<file path="config.mk">
export PLATFORM = asap7
export DESIGN_NAME = stc_bloader
export DESIGN_NICKNAME = d
export VERILOG_FILES = /design/src/rtl/stc_pkg.sv /design/src/rtl/stc_bloader.sv
export SDC_FILE = /design/constraint.sdc
export NUM_CORES = 1
export LEC_CHECK = 0
export BUFFER_PORTS_ARGS = -buffer_cell BUFx4_ASAP7_75t_R
export CORE_AREA = 1.2 1.2 37.9 38.1
export CORNER = BC
export CTS_CLUSTER_SIZE = 14
export DETAILED_ROUTE_END_ITERATION = 7
export DIE_AREA = 0 0 39.1 39.3
export PLACE_DENSITY_LB_ADDON = 0.2
export SLEW_MARGIN = 20
export SYNTH_ARGS = -nofsm -noshare
export SYNTH_HDL_FRONTEND = slang
export SYNTH_SLANG_ARGS = --single-unit
</file>
<file path="constraint.sdc">
# times in ps, capacitances in fF
create_clock -name clk -period 410 [get_ports clk]
set_clock_uncertainty 10 [all_clocks]
set_input_delay 82 -clock clk [delete_from_list [all_inputs] [get_ports clk]]
set_output_delay 82 -clock clk [all_outputs]
set_load 1 [all_outputs]
</file>
<file path="src/rtl/stc_pkg.sv">
// Shared definitions for the sparse tensor core operand loaders and B-row buffer.
// Holds the loader FSM encoding and the default B-tile geometry.
package stc_pkg;

  typedef enum logic [1:0] {
    ST_IDLE  = 2'd0,
    ST_FETCH = 2'd1,
    ST_DONE  = 2'd2
  } stc_state_e;

  localparam int STC_K      = 16;
  localparam int STC_DW_MEM = 512;
  localparam int STC_DW_IDX = 4;

endpackage

</file>
<file path="src/rtl/stc_bloader.sv">
// B-operand tile fetch engine: issues K row reads, writes the in-order responses
// into the B-row buffer, then presents the tile until the compute array releases it.
module stc_bloader
  import stc_pkg::*;
#(
  parameter int K       = STC_K,
  parameter int DW_MEM  = STC_DW_MEM,
  parameter int DW_IDX  = STC_DW_IDX,
  parameter int AW      = 32,
  parameter int MAX_OUT = 4
) (
  input  logic              clk,
  input  logic              reset,
  input  logic              start,
  input  logic [AW-1:0]     base_addr,
  input  logic [AW-1:0]     row_stride,
  output logic              busy,
  output logic              mem_req_valid,
  output logic [AW-1:0]     mem_req_addr,
  input  logic              mem_req_ready,
  input  logic              mem_resp_valid,
  input  logic [DW_MEM-1:0] mem_resp_data,
  output logic              buf_write_en,
  output logic [DW_IDX-1:0] buf_row,
  output logic [DW_MEM-1:0] buf_data,
  output logic              tile_valid,
  input  logic              tile_consume,
  output logic              proto_err
);

  localparam int OW = $clog2(MAX_OUT + 1);
  localparam logic [DW_IDX:0] LP_K       = (DW_IDX + 1)'(K);
  localparam logic [DW_IDX:0] LP_CNT_ONE = (DW_IDX + 1)'(1);
  localparam logic [OW-1:0]   LP_MAX_OUT = OW'(MAX_OUT);
  localparam logic [OW-1:0]   LP_OUT_ONE = OW'(1);

  stc_state_e        r_state;
  logic [AW-1:0]     r_addr;
  logic [AW-1:0]     r_stride;
  logic [DW_IDX:0]   r_issued;
  logic [DW_IDX:0]   r_received;
  logic [OW-1:0]     r_outstanding;
  logic              r_buf_we;
  logic [DW_IDX-1:0] r_buf_row;
  logic [DW_MEM-1:0] r_buf_data;
  logic              r_proto_err;

  logic w_req_valid;
  logic w_req_fire;
  logic w_resp_ok;

  // Request valid depends only on registered state, so valid and address
  // cannot change until the handshake that consumes them.
  assign w_req_valid = (r_state == ST_FETCH) && (r_issued < LP_K) &&
                       (r_outstanding < LP_MAX_OUT);
  assign w_req_fire  = w_req_valid && mem_req_ready;
  assign w_resp_ok   = mem_resp_valid && (r_state == ST_FETCH) &&
                       (r_outstanding != '0);

  always_ff @(posedge clk) begin
    if (reset) begin
      r_state       <= ST_IDLE;
      r_addr        <= '0;
      r_stride      <= '0;
      r_issued      <= '0;
      r_received    <= '0;
      r_outstanding <= '0;
      r_buf_we      <= 1'b0;
      r_buf_row     <= '0;
      r_buf_data    <= '0;
      r_proto_err   <= 1'b0;
    end else begin
      r_buf_we <= 1'b0;
      case (r_state)
        ST_IDLE: begin
          if (start) begin
            r_addr        <= base_addr;
            r_stride      <= row_stride;
            r_issued      <= '0;
            r_received    <= '0;
            r_outstanding <= '0;
            r_state       <= ST_FETCH;
          end
        end
        ST_FETCH: begin
          if (w_req_fire) begin
            r_issued <= r_issued + LP_CNT_ONE;
            r_addr   <= r_addr + r_stride;
          end
          if (w_resp_ok) begin
            r_received <= r_received + LP_CNT_ONE;
            r_buf_we   <= 1'b1;
            r_buf_row  <= r_received[DW_IDX-1:0];
            r_buf_data <= mem_resp_data;
          end
          if (w_req_fire && !w_resp_ok) begin
            r_outstanding <= r_outstanding + LP_OUT_ONE;
          end else if (!w_req_fire && w_resp_ok) begin
            r_outstanding <= r_outstanding - LP_OUT_ONE;
          end
          // received reaches K in the cycle the last buffer write is presented
          if (r_received == LP_K) begin
            r_state <= ST_DONE;
          end
        end
        ST_DONE: begin
          if (tile_consume) begin
            r_state <= ST_IDLE;
          end
        end
        default: r_state <= ST_IDLE;
      endcase
      if (mem_resp_valid && !w_resp_ok) begin
        r_proto_err <= 1'b1;
      end
    end
  end

  assign busy          = (r_state != ST_IDLE);
  assign tile_valid    = (r_state == ST_DONE);
  assign mem_req_valid = w_req_valid;
  assign mem_req_addr  = r_addr;
  assign buf_write_en  = r_buf_we;
  assign buf_row       = r_buf_row;
  assign buf_data      = r_buf_data;
  assign proto_err     = r_proto_err;

endmodule

</file>
==> impl_metrics.ini, run 1 <==
[outcome]
status = complete, no violations

[worst_setup_path]
crit_type = register to output port
required_ps = 318
r2r-end = buf_data[45]
r2r.worst_path.cells = 5
cp.arrival_ps = 235
crit_start = r_state[0]
worstPathMaxFanout = 36
endpoint_kind = output port
r2r_slack_ps = 95
start_kind = register
rr_startpoint = r_state[0]

[yosys]
async_flop_share = 0
synthCells = 3017
syn-cell-area_sq_um = 384
ys_seq_area_frac = 0.454
synth-seq-cells = 597
synth_nets = 3601
synth_top_area_frac = 0.454
synth_area_leaders = DFFHQNx1 (45%), OA211x2 (17%), AO21x1 (12%)
synth_area_leader_cell = DFFHQNx1
ys.flop_type = DFFHQNx1
ys_types = 40
syn_area_per_cell_sq_um = 0.127
ys.warnings.count = 1

[layout]
area_growth_pct = 33.0
final_cells = 4310
nets = 4549
antennaDiodeCount = 0
drive_gt1_frac = 0.511

[timing]
worstMarginPinSlew_ps = 242
rsz0062_at_grt = false
max_freq_mhz = 3060
finalSetupViolCount = 0
drv_slew = 0
fin_crit_ps = 327
tns_ps = 0
finalCritPeriodShare = 0.798
hold_ws_ps = 13.4
maxSlewHeadroom = 0.245
hold_viol = 0

[clocking]
cts_root_buf = BUFx8
cts.path.max_buffers = 3
htree_num_levels = 2
clkLatencyLatePin_ps = 80
clock-sinks = 597
cts_buffers = 48
ctsResizeCount = 0
path_clk_slew_ps = 13
postCtsSetupBuffers = 0
cts_tree = built
holdBufCountCts = 0

[power]
max-vdd-ir-drop_mv = 4.56
leakage_nw = 375
powerDensity_nw_per_um2 = 10400

[flow_run]
cap_violations = 0

[worst_hold_path]
hold_start = mem_resp_data[19]
holdPathStages = 2
hold_end = buf_data[19]
holdCritPathClass = input port to register

[die]
rows = 136
initial_core_util = 0.286
fp.dieH_um = 39.3
fp.dieArea_sq_um = 1540
coreArea_sq_um = 1340
die_x_um = 39.1
ios = 1135

[global_route]
grt_max_degree = 122
grt_pass1_wl_um = 20800
grt_overflow = 0
grt_pass1_vias = 28500
grt_usage = 0.115

[placement]
dp_hpwl_um = 11900
place_congestion = 0.609
numPortBuffers = 1134
dp.cells = 4255

[drt]
postRouteAntennaNets = 0
drc = 0
firstDrtPassIters = 6
wl_um = 15500
route.vias.total = 32300
drtIter0Drc = 751
wire_per_inst_um = 3.60
avgViaCountPerCell = 7.50
==> worst max-delay path: stages, from the launching register on <==
cell	delay, ps
DFFHQNx1	42
INVx1	23
AND2x6	30
AND3x1	32
BUFx4	24
==> worst max path at each step <==
stage,endpoint,slack [ps],depth (start not counted)
CTS,mem_req_valid,75,4
global placement,buf_data[448],86,6
detailed placement,r_outstanding[1],86,9
global route,mem_req_valid,69,4
floorplan,mem_req_addr[30],119,11
finish,mem_req_valid,83,4
==> metal layers <==
metal  track usage  vias to the layer above  wire length [um]
M1               -                    12100                 -
M2           0.224                    17200              5160
M3           0.196                     2269              6240
M4          0.0906                      817              2560
M5          0.0630                        2              1540
M6               0                        0                 0
M7               0                        -                 0
==> area by class of cell <==
cell class                 instances  area, sq um
clock inverter                     2        0.933
timing repair buffer            1180          121
clock buffer                      52         15.3
tap                              341         9.94
sequential                       597          174
fill                            6616          834
multi-input combinational       1564          164
inverter                         574         25.1
==> cell usage in the layout (no fill, tap or decap), drive strengths merged <==
cell	count
AND2	45
AND3	16
AND4	11
AND5	1
AO21	532
AO211	1
AO22	5
AO221	5
AO32	19
AOI21	11
AOI211	4
AOI22	2
AOI221	1
BUF	1232
CKINVDC	2
DFFHQN	597
FA	2
INV	574
MAJ	24
NAND2	74
NAND3	4
NOR2	37
NOR3	2
OA21	73
OA211	558
OA22	2
OA221	1
OA222	1
OA31	4
OAI21	15
OAI22	2
OR2	27
OR3	25
OR4	2
XNOR2	14
XOR2	44
==> synthesized netlist by cell type (2+ instances only) <==
cell type and instances:
XNOR2x2 11, OA22x2 2, XOR2x2 44, NOR3x1 2, XNOR2x1 3, OA21x2 73, FAx1 2, AND2x2 45
AOI21x1 11, OA31x2 4, OR3x1 24, BUFx2 274, MAJx2 24, AOI22x1 2, OA211x2 558, OAI22x1 2
OAI21x1 15, AO22x1 4, OR2x2 27, AO21x1 532, AOI211x1 4, INVx1 574, NOR2x1 37, AND4x1 11
NAND2x1 74, OR4x1 2, AO32x1 19, BUFx3 7, AND3x1 16, NAND3x1 4, AO221x1 5, DFFHQNx1 597
==> flip-flops by register name, indices dropped and copies added, names as in the netlist <==
name	cells
r_issued	5
proto_err	1
r_received	5
r_stride	32
mem_req_addr	32
buf_row	4
r_state	2
buf_data	512
buf_write_en	1
r_outstanding	3
==> through the flow <==
step                utilization  instance area (sq um)  setup slack [ps]  total power [W]
finish                    0.380                    510              82.8          0.00529
global route              0.380                    510              68.8          0.00542
CTS                       0.379                    510              74.6          0.00531
detailed placement        0.367                    494              86.0          0.00340
global placement          0.367                    494              85.9          0.00340
floorplan                     -                    384               119          0.00302
==> cells by family after synthesis <==
kind of cell | Yosys count | synth area share
AO/OA/AOI/OAI | 1236 | 0.336
AND/OR/NAND/NOR | 244 | 0.0574
XOR/XNOR | 58 | 0.0243
flip-flops | 597 | 0.454
buffers and inverters | 856 | 0.119
adder cells (fa/ha/maj) | 26 | 0.00927
==> power by group <==
group | internal [W] | total, W | switching (W)
logic | 0.000541 | 0.000949 | 0.000407
clock network | 0.00107 | 0.00195 | 0.000876
registers | 0.00233 | 0.00239 | 0.0000558
total | 0.00395 | 0.00529 | 0.00134
No activity file was read; power rests on OpenSTA's default activity.
==> run 2: changes to the inputs <==
--- a/config.mk
+++ b/config.mk
@@ -5,12 +5,13 @@
 export SDC_FILE = /design/constraint.sdc
 export NUM_CORES = 1
 export LEC_CHECK = 0
+export ABC_AREA = 1
 export BUFFER_PORTS_ARGS = -buffer_cell BUFx4_ASAP7_75t_R
-export CORE_AREA = 1.2 1.2 37.9 38.1
+export CORE_AREA = 1.2 1.2 37.3 37.5
 export CORNER = BC
 export CTS_CLUSTER_SIZE = 14
 export DETAILED_ROUTE_END_ITERATION = 7
-export DIE_AREA = 0 0 39.1 39.3
+export DIE_AREA = 0 0 38.5 38.7
 export PLACE_DENSITY_LB_ADDON = 0.2
 export SLEW_MARGIN = 20
 export SYNTH_ARGS = -nofsm -noshare
==> constraint.sdc (replaced) <==
# times in ps, capacitances in fF
create_clock -name clk -period 300 [get_ports clk]
set_clock_uncertainty 10 [all_clocks]
set_input_delay 60 -clock clk [delete_from_list [all_inputs] [get_ports clk]]
set_output_delay 60 -clock clk [all_outputs]
set_load 1 [all_outputs]
==> run 2 against run 1 <==
Net effect:
- sequential power grew 43%
- cell area rose by 19%
- setup slack got worse by 67 ps
- count of clock-buffer cells in the layout shrank 1
- non-clock buffer count is 1145 higher
- hold slack got worse by 8.0 ps
- utilization increased by 9.0 points
- wire length increased by 1.7%
- power grew 53%
- critical path type unchanged
==> impl_metrics.ini, run 2 <==
[worst_setup_path]
cp_slowest_stage_delay_ps = 43
rr_startpoint = mem_req_addr[1]
crit_start = r_state[0]
path_cells = INVx3 > NAND2x2 > INVx2 > AND3x1 > BUFx4
r2r.worst_path.cells = 13
cp.arrival_ps = 215
cpMaxStageDelayCell = DFFHQNx1
worstPathMaxFanout = 7
r2r_slack_ps = 25
crit_type = register to output port
start_kind = register
endpoint_kind = output port
r2r-end = mem_req_addr[30]
required_ps = 230

[placement]
place_ws_ps = 32.6
place_congestion = 0.610
numPortBuffers = 1134
placement.cell_area_sq_um = 509
dp_hpwl_um = 12100

[flow_run]
cap_violations = 0

[drt]
firstDrtPassIters = 4
drc = 0
wl_um = 15800
route.vias.total = 36500
drtIter0Drc = 544
avgViaCountPerCell = 6.53
postRouteAntennaNets = 0
m4_length_um = 2170
wire_per_inst_um = 2.82
wl_m2_um = 5480
wl_m3_um = 6810

[power]
powerDensity_nw_per_um2 = 13300
max-vdd-ir-drop_mv = 9.19
p_clk_frac = 0.326
p_comb_frac = 0.251
p_int_w = 0.00597
leakage_nw = 432
power_switching_w = 0.00210
switching_share = 0.260
pwr-share-seq = 0.423

[yosys]
synthXorXnorAreaFrac = 0.0226
synth_comb_area_leader = compound AO/OA/AOI/OAI gates
syn-cell-area_sq_um = 392
synth_nets = 3681
ys.flop_type = DFFHQNx1
synth_area_leaders = DFFHQNx1 (44%), OA21x2 (28%), INVx1 (7.1%)
synth-seq-cells = 597
ys_types = 36
synthCells = 3097
synth-simple-area-share = 0.0559
ys_seq_area_frac = 0.444
synthTopCellsByCount = OA21x2 (1093), INVx1 (634), DFFHQNx1 (597), BUFx2 (187), AOI21x1 (112)
synth_compound_area_frac = 0.362
synth_top_area_frac = 0.444
synth_area_leader_cell = DFFHQNx1
synthAdderAreaFrac = 0.00138
async_flop_share = 0
syn_area_per_cell_sq_um = 0.127
yosysMostFrequentCell = OA21x2
ys.warnings.count = 1

[timing]
finalSetupViolCount = 0
worstMarginPinSlew_ps = 175
drv_slew = 0
finalCritPeriodShare = 0.949
rsz0062_at_grt = false
max_freq_mhz = 3510
maxSlewHeadroom = 0.453
fin_crit_ps = 285
hold_viol = 0
tns_ps = 0
setup_ws_ps = 15.3

[clocking]
cts.path.max_buffers = 3
path_clk_slew_ps = 11
clkLatencyLatePin_ps = 80
clock-sinks = 597
cts_tree = built
cts_root_buf = BUFx8
htree_num_levels = 2
cts_buffers = 48

[layout]
utilization = 0.470
nets = 5841
final_cell_mix = BUFx2 (1135), BUFx4 (1134), OA21x2 (1093), INVx1 (632), DFFHQNx1 (596)
area_growth_pct = 54.9
n_fill_cell = 6640
drive_gt1_frac = 0.680
largest_register_ffs = 512
antennaDiodeCount = 0
layout_commonest_cell = BUFx2
design_area_sq_um = 607

[die]
die_x_um = 38.5
rows = 133
fp.dieArea_sq_um = 1490
coreArea_sq_um = 1290
initial_core_util = 0.303
fp.dieH_um = 38.7
ios = 1135

[worst_hold_path]
holdCritPathClass = input port to register
hold_end = buf_data[31]
holdPathStages = 3
hold_start = mem_resp_data[31]

[global_route]
grt_pass1_wl_um = 21600
grt_pass1_vias = 32500
grt_overflow = 0
grt_max_degree = 89
grt_usage = 0.121

[outcome]
status = complete, no violations
[run 2: cell count changes in the layout (fill, tap and decap cells not counted), sizes merged, moves of 29 or more]
cell and delta:
NAND2 +29, BUF +1144, AOI21 +101, INV +71, OA21 +1020, OAI21 +73
NOR2 +57, OA211 -554, AO21 -521
[run 2: repair_timing]
item / 4_1_cts / 5_1_grt
setup buffers: 0 / 1
hold buffers: 893 / 241
hold endpoints to repair: 578 / 137
setup endpoints to repair: 1 / 1
resized for setup: 1 / 1
[run 2: cells by family after synthesis]
family | Yosys count
XOR/XNOR | 55
flip-flops | 597
adder cells (fa/ha/maj) | 3
AND/OR/NAND/NOR | 235
buffers and inverters | 858
AO/OA/AOI/OAI | 1349
[run 2: critical path, delay by kind of cell (launching register included)]
family,cells,cell delay (ps)
flip-flops,1,43
AND/OR/NAND/NOR,2,42
buffers and inverters,3,48
[run 2: cell type report]
type | instances | area (sq um) | share of cell area
clock buffers | 51 | 15.0 | 0.0247
clock inverters | 3 | 0.846 | 0.00139
inverters | 643 | 28.4 | 0.0468
multi-input cells | 1642 | 173 | 0.285
flip-flops and latches | 597 | 174 | 0.287
well taps | 333 | 9.71 | 0.0160
repair buffers | 2325 | 206 | 0.339
[run 2: worst max path at each step]
stage	slack, ps	to
final	15	mem_req_valid
after global routing	2	mem_req_valid
after CTS	1	mem_req_valid
after detailed placement	33	mem_req_addr[20]
after global placement	32	mem_req_addr[29]
after floorplan	56	mem_req_addr[14]
[run 2: layer usage]
| metal | global-route usage | vias up |
|---|---|---|
| M5 | 0.0598 | 10 |
| M1 | - | 14200 |
| M2 | 0.244 | 19300 |
| M7 | 0 | - |
| M3 | 0.218 | 2291 |
| M6 | 0.000619 | 4 |
| M4 | 0.0766 | 793 |
[run 2: per-stage QoR]
step | hold slack [ps] | power, W | std cells
4_1_cts | -16.2 | 0.00802 | 5352
3_5_place_dp | 30.8 | 0.00518 | 4405
2_1_floorplan | 29.0 | 0.00447 | 3097
6_report | 5.42 | 0.00806 | 5594
5_1_grt | 0.0240 | 0.00827 | 5594
3_3_place_gp | 30.3 | 0.00518 | 4405
[run 2: power groups by stage]
| stage | Sequential, W | Clock [W] | Combinational [W] |
|---|---|---|---|
| 2_1_floorplan | 0.00348 | 0 | 0.000992 |
| 3_3_place_gp | 0.00350 | 0 | 0.00167 |
| 3_5_place_dp | 0.00350 | 0 | 0.00167 |
| 4_1_cts | 0.00342 | 0.00266 | 0.00195 |
| 5_1_grt | 0.00342 | 0.00275 | 0.00210 |
| 6_report | 0.00341 | 0.00263 | 0.00202 |
==> run 3: changes to the inputs <==
--- a/config.mk
+++ b/config.mk
@@ -7,11 +7,11 @@
 export LEC_CHECK = 0
 export ABC_AREA = 1
 export BUFFER_PORTS_ARGS = -buffer_cell BUFx4_ASAP7_75t_R
-export CORE_AREA = 1.2 1.2 37.3 37.5
+export CORE_AREA = 1.2 1.2 37.2 37.4
 export CORNER = BC
 export CTS_CLUSTER_SIZE = 14
 export DETAILED_ROUTE_END_ITERATION = 7
-export DIE_AREA = 0 0 38.5 38.7
+export DIE_AREA = 0 0 38.4 38.6
 export PLACE_DENSITY_LB_ADDON = 0.2
 export SLEW_MARGIN = 20
 export SYNTH_ARGS = -nofsm -noshare
==> constraint.sdc (replaced) <==
# times in ps, capacitances in fF
create_clock -name clk -period 360 [get_ports clk]
set_clock_uncertainty 10 [all_clocks]
set_input_delay 72 -clock clk [delete_from_list [all_inputs] [get_ports clk]]
set_output_delay 72 -clock clk [all_outputs]
set_load 1 [all_outputs]
==> run 3 against run 2 <==
Net effect:
- hold slack better by 3.6 ps
- combinational power down 24%
- count of clock-buffer cells in the layout down 1
- register-to-register slack better by 30 ps
- final cell count down 10%
- critical path depth unchanged
- non-clock buffer count down 580
- via count down 7.9%
- wire length down 3.1%
- flip-flop and latch count unchanged
- cell area down 7.1%
- critical path type unchanged
==> impl_metrics.ini, run 3 (synthesis results as in run 2) <==
[drt]
wl_m2_um = 5290
wl_m3_um = 6720
firstDrtPassIters = 4
m4_length_um = 2060
wire_per_inst_um = 3.05
drtIter0Drc = 489
route.vias.total = 33600
wl_um = 15300
avgViaCountPerCell = 6.71
drc = 0
postRouteAntennaNets = 0

[worst_setup_path]
path_cells = INVx3 > NAND2x2 > INVx1 > AND3x1 > BUFx4
crit_type = register to output port
crit_family = buffers and inverters
cpMaxStageDelayCell = DFFHQNx1
endpoint_kind = output port
cp.arrival_ps = 229
start_kind = register
rr_startpoint = r_state[1]
cp_slowest_stage_delay_ps = 46
required_ps = 278
cp_num_buf_inv = 3
worstPathMaxFanout = 7
crit_start = r_state[0]

[layout]
antennaDiodeCount = 0
final_cell_mix = BUFx4 (1134), OA21x2 (1093), INVx1 (633), DFFHQNx1 (597), BUFx2 (564)
nets = 5261
layout_commonest_cell = BUFx4
design_area_sq_um = 564
area_growth_pct = 43.8
drive_gt1_frac = 0.639
utilization = 0.437
n_fill_cell = 6537
largest_register_ffs = 512

[timing]
worstMarginPinSlew_ps = 218
fin_crit_ps = 311
tns_ps = 0
hold_viol = 0
drv_slew = 0
finalCritPeriodShare = 0.864
hold_ws_ps = 8.98
maxSlewHeadroom = 0.320
max_freq_mhz = 3220
finalSetupViolCount = 0
rsz0062_at_grt = false

[die]
initial_core_util = 0.304
coreArea_sq_um = 1290
rows = 133
fp.dieArea_sq_um = 1480
die_x_um = 38.4
ios = 1135
fp.dieH_um = 38.6

[clocking]
cts.path.max_buffers = 3
clkLatencyLatePin_ps = 83
cts_root_buf = BUFx8
cts_tree = built
cts_buffers = 48
htree_num_levels = 2
path_clk_slew_ps = 12
postCtsSetupBuffers = 0
clock-sinks = 597

[outcome]
status = complete, no violations

[flow_run]
cap_violations = 0

[power]
leakage_nw = 405
p_clk_frac = 0.335
switching_share = 0.260
max-vdd-ir-drop_mv = 4.74
pwr-share-seq = 0.432
p_int_w = 0.00488
power_w = 0.00659
powerDensity_nw_per_um2 = 11700
power_switching_w = 0.00171
p_comb_frac = 0.233

[placement]
numPortBuffers = 1134
dp_hpwl_um = 12100
place_congestion = 0.622
placement.cell_area_sq_um = 507

[worst_hold_path]
holdCritPathClass = input port to register
hold_start = reset

[global_route]
grt_pass1_wl_um = 21100
grt_max_degree = 95
grt_overflow = 0
grt_pass1_vias = 30800
grt_usage = 0.118
## run 3: cell count changes in the layout (fill, tap and decap cells not counted), moves of 2 or more
cell / change
BUFx2: -571
BUFx24: -3
BUFx3: -3
BUFx6f: -3
BUFx4f: -2
INVx8: -2
## run 3: stage by stage
step / instances / setup slack [ps]
final: 5013 / 49.1
after global routing: 5013 / 35.9
after CTS: 5013 / 41.4
after detailed placement: 4397 / 59.3
after global placement: 4397 / 61.1
after floorplan: 3097 / 116
## run 3: path summary, 6_finish.rpt
| check | end | slack (ps) | cells past startpoint |
|---|---|---|---|
| worst max register to register | buf_data[502] | 55 | 6 |
| worst min-delay path | mem_req_addr[24] | 9 | 2 |
| worst min register to register | r_outstanding[1] | 32 | 1 |
| worst max-delay path | mem_req_valid | 49 | 5 |
## run 3: layer usage
| metal | global-route usage | vias to the layer above |
|---|---|---|
| M6 | 0.000373 | 4 |
| M1 | - | 13000 |
| M5 | 0.0506 | 2 |
| M2 | 0.234 | 17800 |
| M3 | 0.225 | 2064 |
| M7 | 0 | - |
| M4 | 0.0740 | 746 |
## run 3: power groups by stage
stage / logic [W] / registers [W] / clock network (W)
after global placement: 0.00138 / 0.00292 / 0
after floorplan: 0.000826 / 0.00290 / 0
after CTS: 0.00154 / 0.00285 / 0.00224
final: 0.00153 / 0.00285 / 0.00221
after global routing: 0.00160 / 0.00285 / 0.00231
after detailed placement: 0.00138 / 0.00292 / 0
## run 3: timing repair
action,in CTS,in global routing
hold endpoints to repair,561,0
hold buffers,563,0
gates resized for setup,0,0
## run 3: area by class of cell
| cell class | instances | area (sq um) | area share |
|---|---|---|---|
| Sequential cell | 597 | 174 | 0.309 |
| Timing Repair Buffer | 1745 | 162 | 0.288 |
| Tap cell | 333 | 9.71 | 0.0172 |
| Clock buffer | 50 | 15.1 | 0.0267 |
| Multi-Input combinational cell | 1642 | 173 | 0.307 |
| Clock inverter | 3 | 1.01 | 0.00178 |
| Inverter | 643 | 28.4 | 0.0504 |
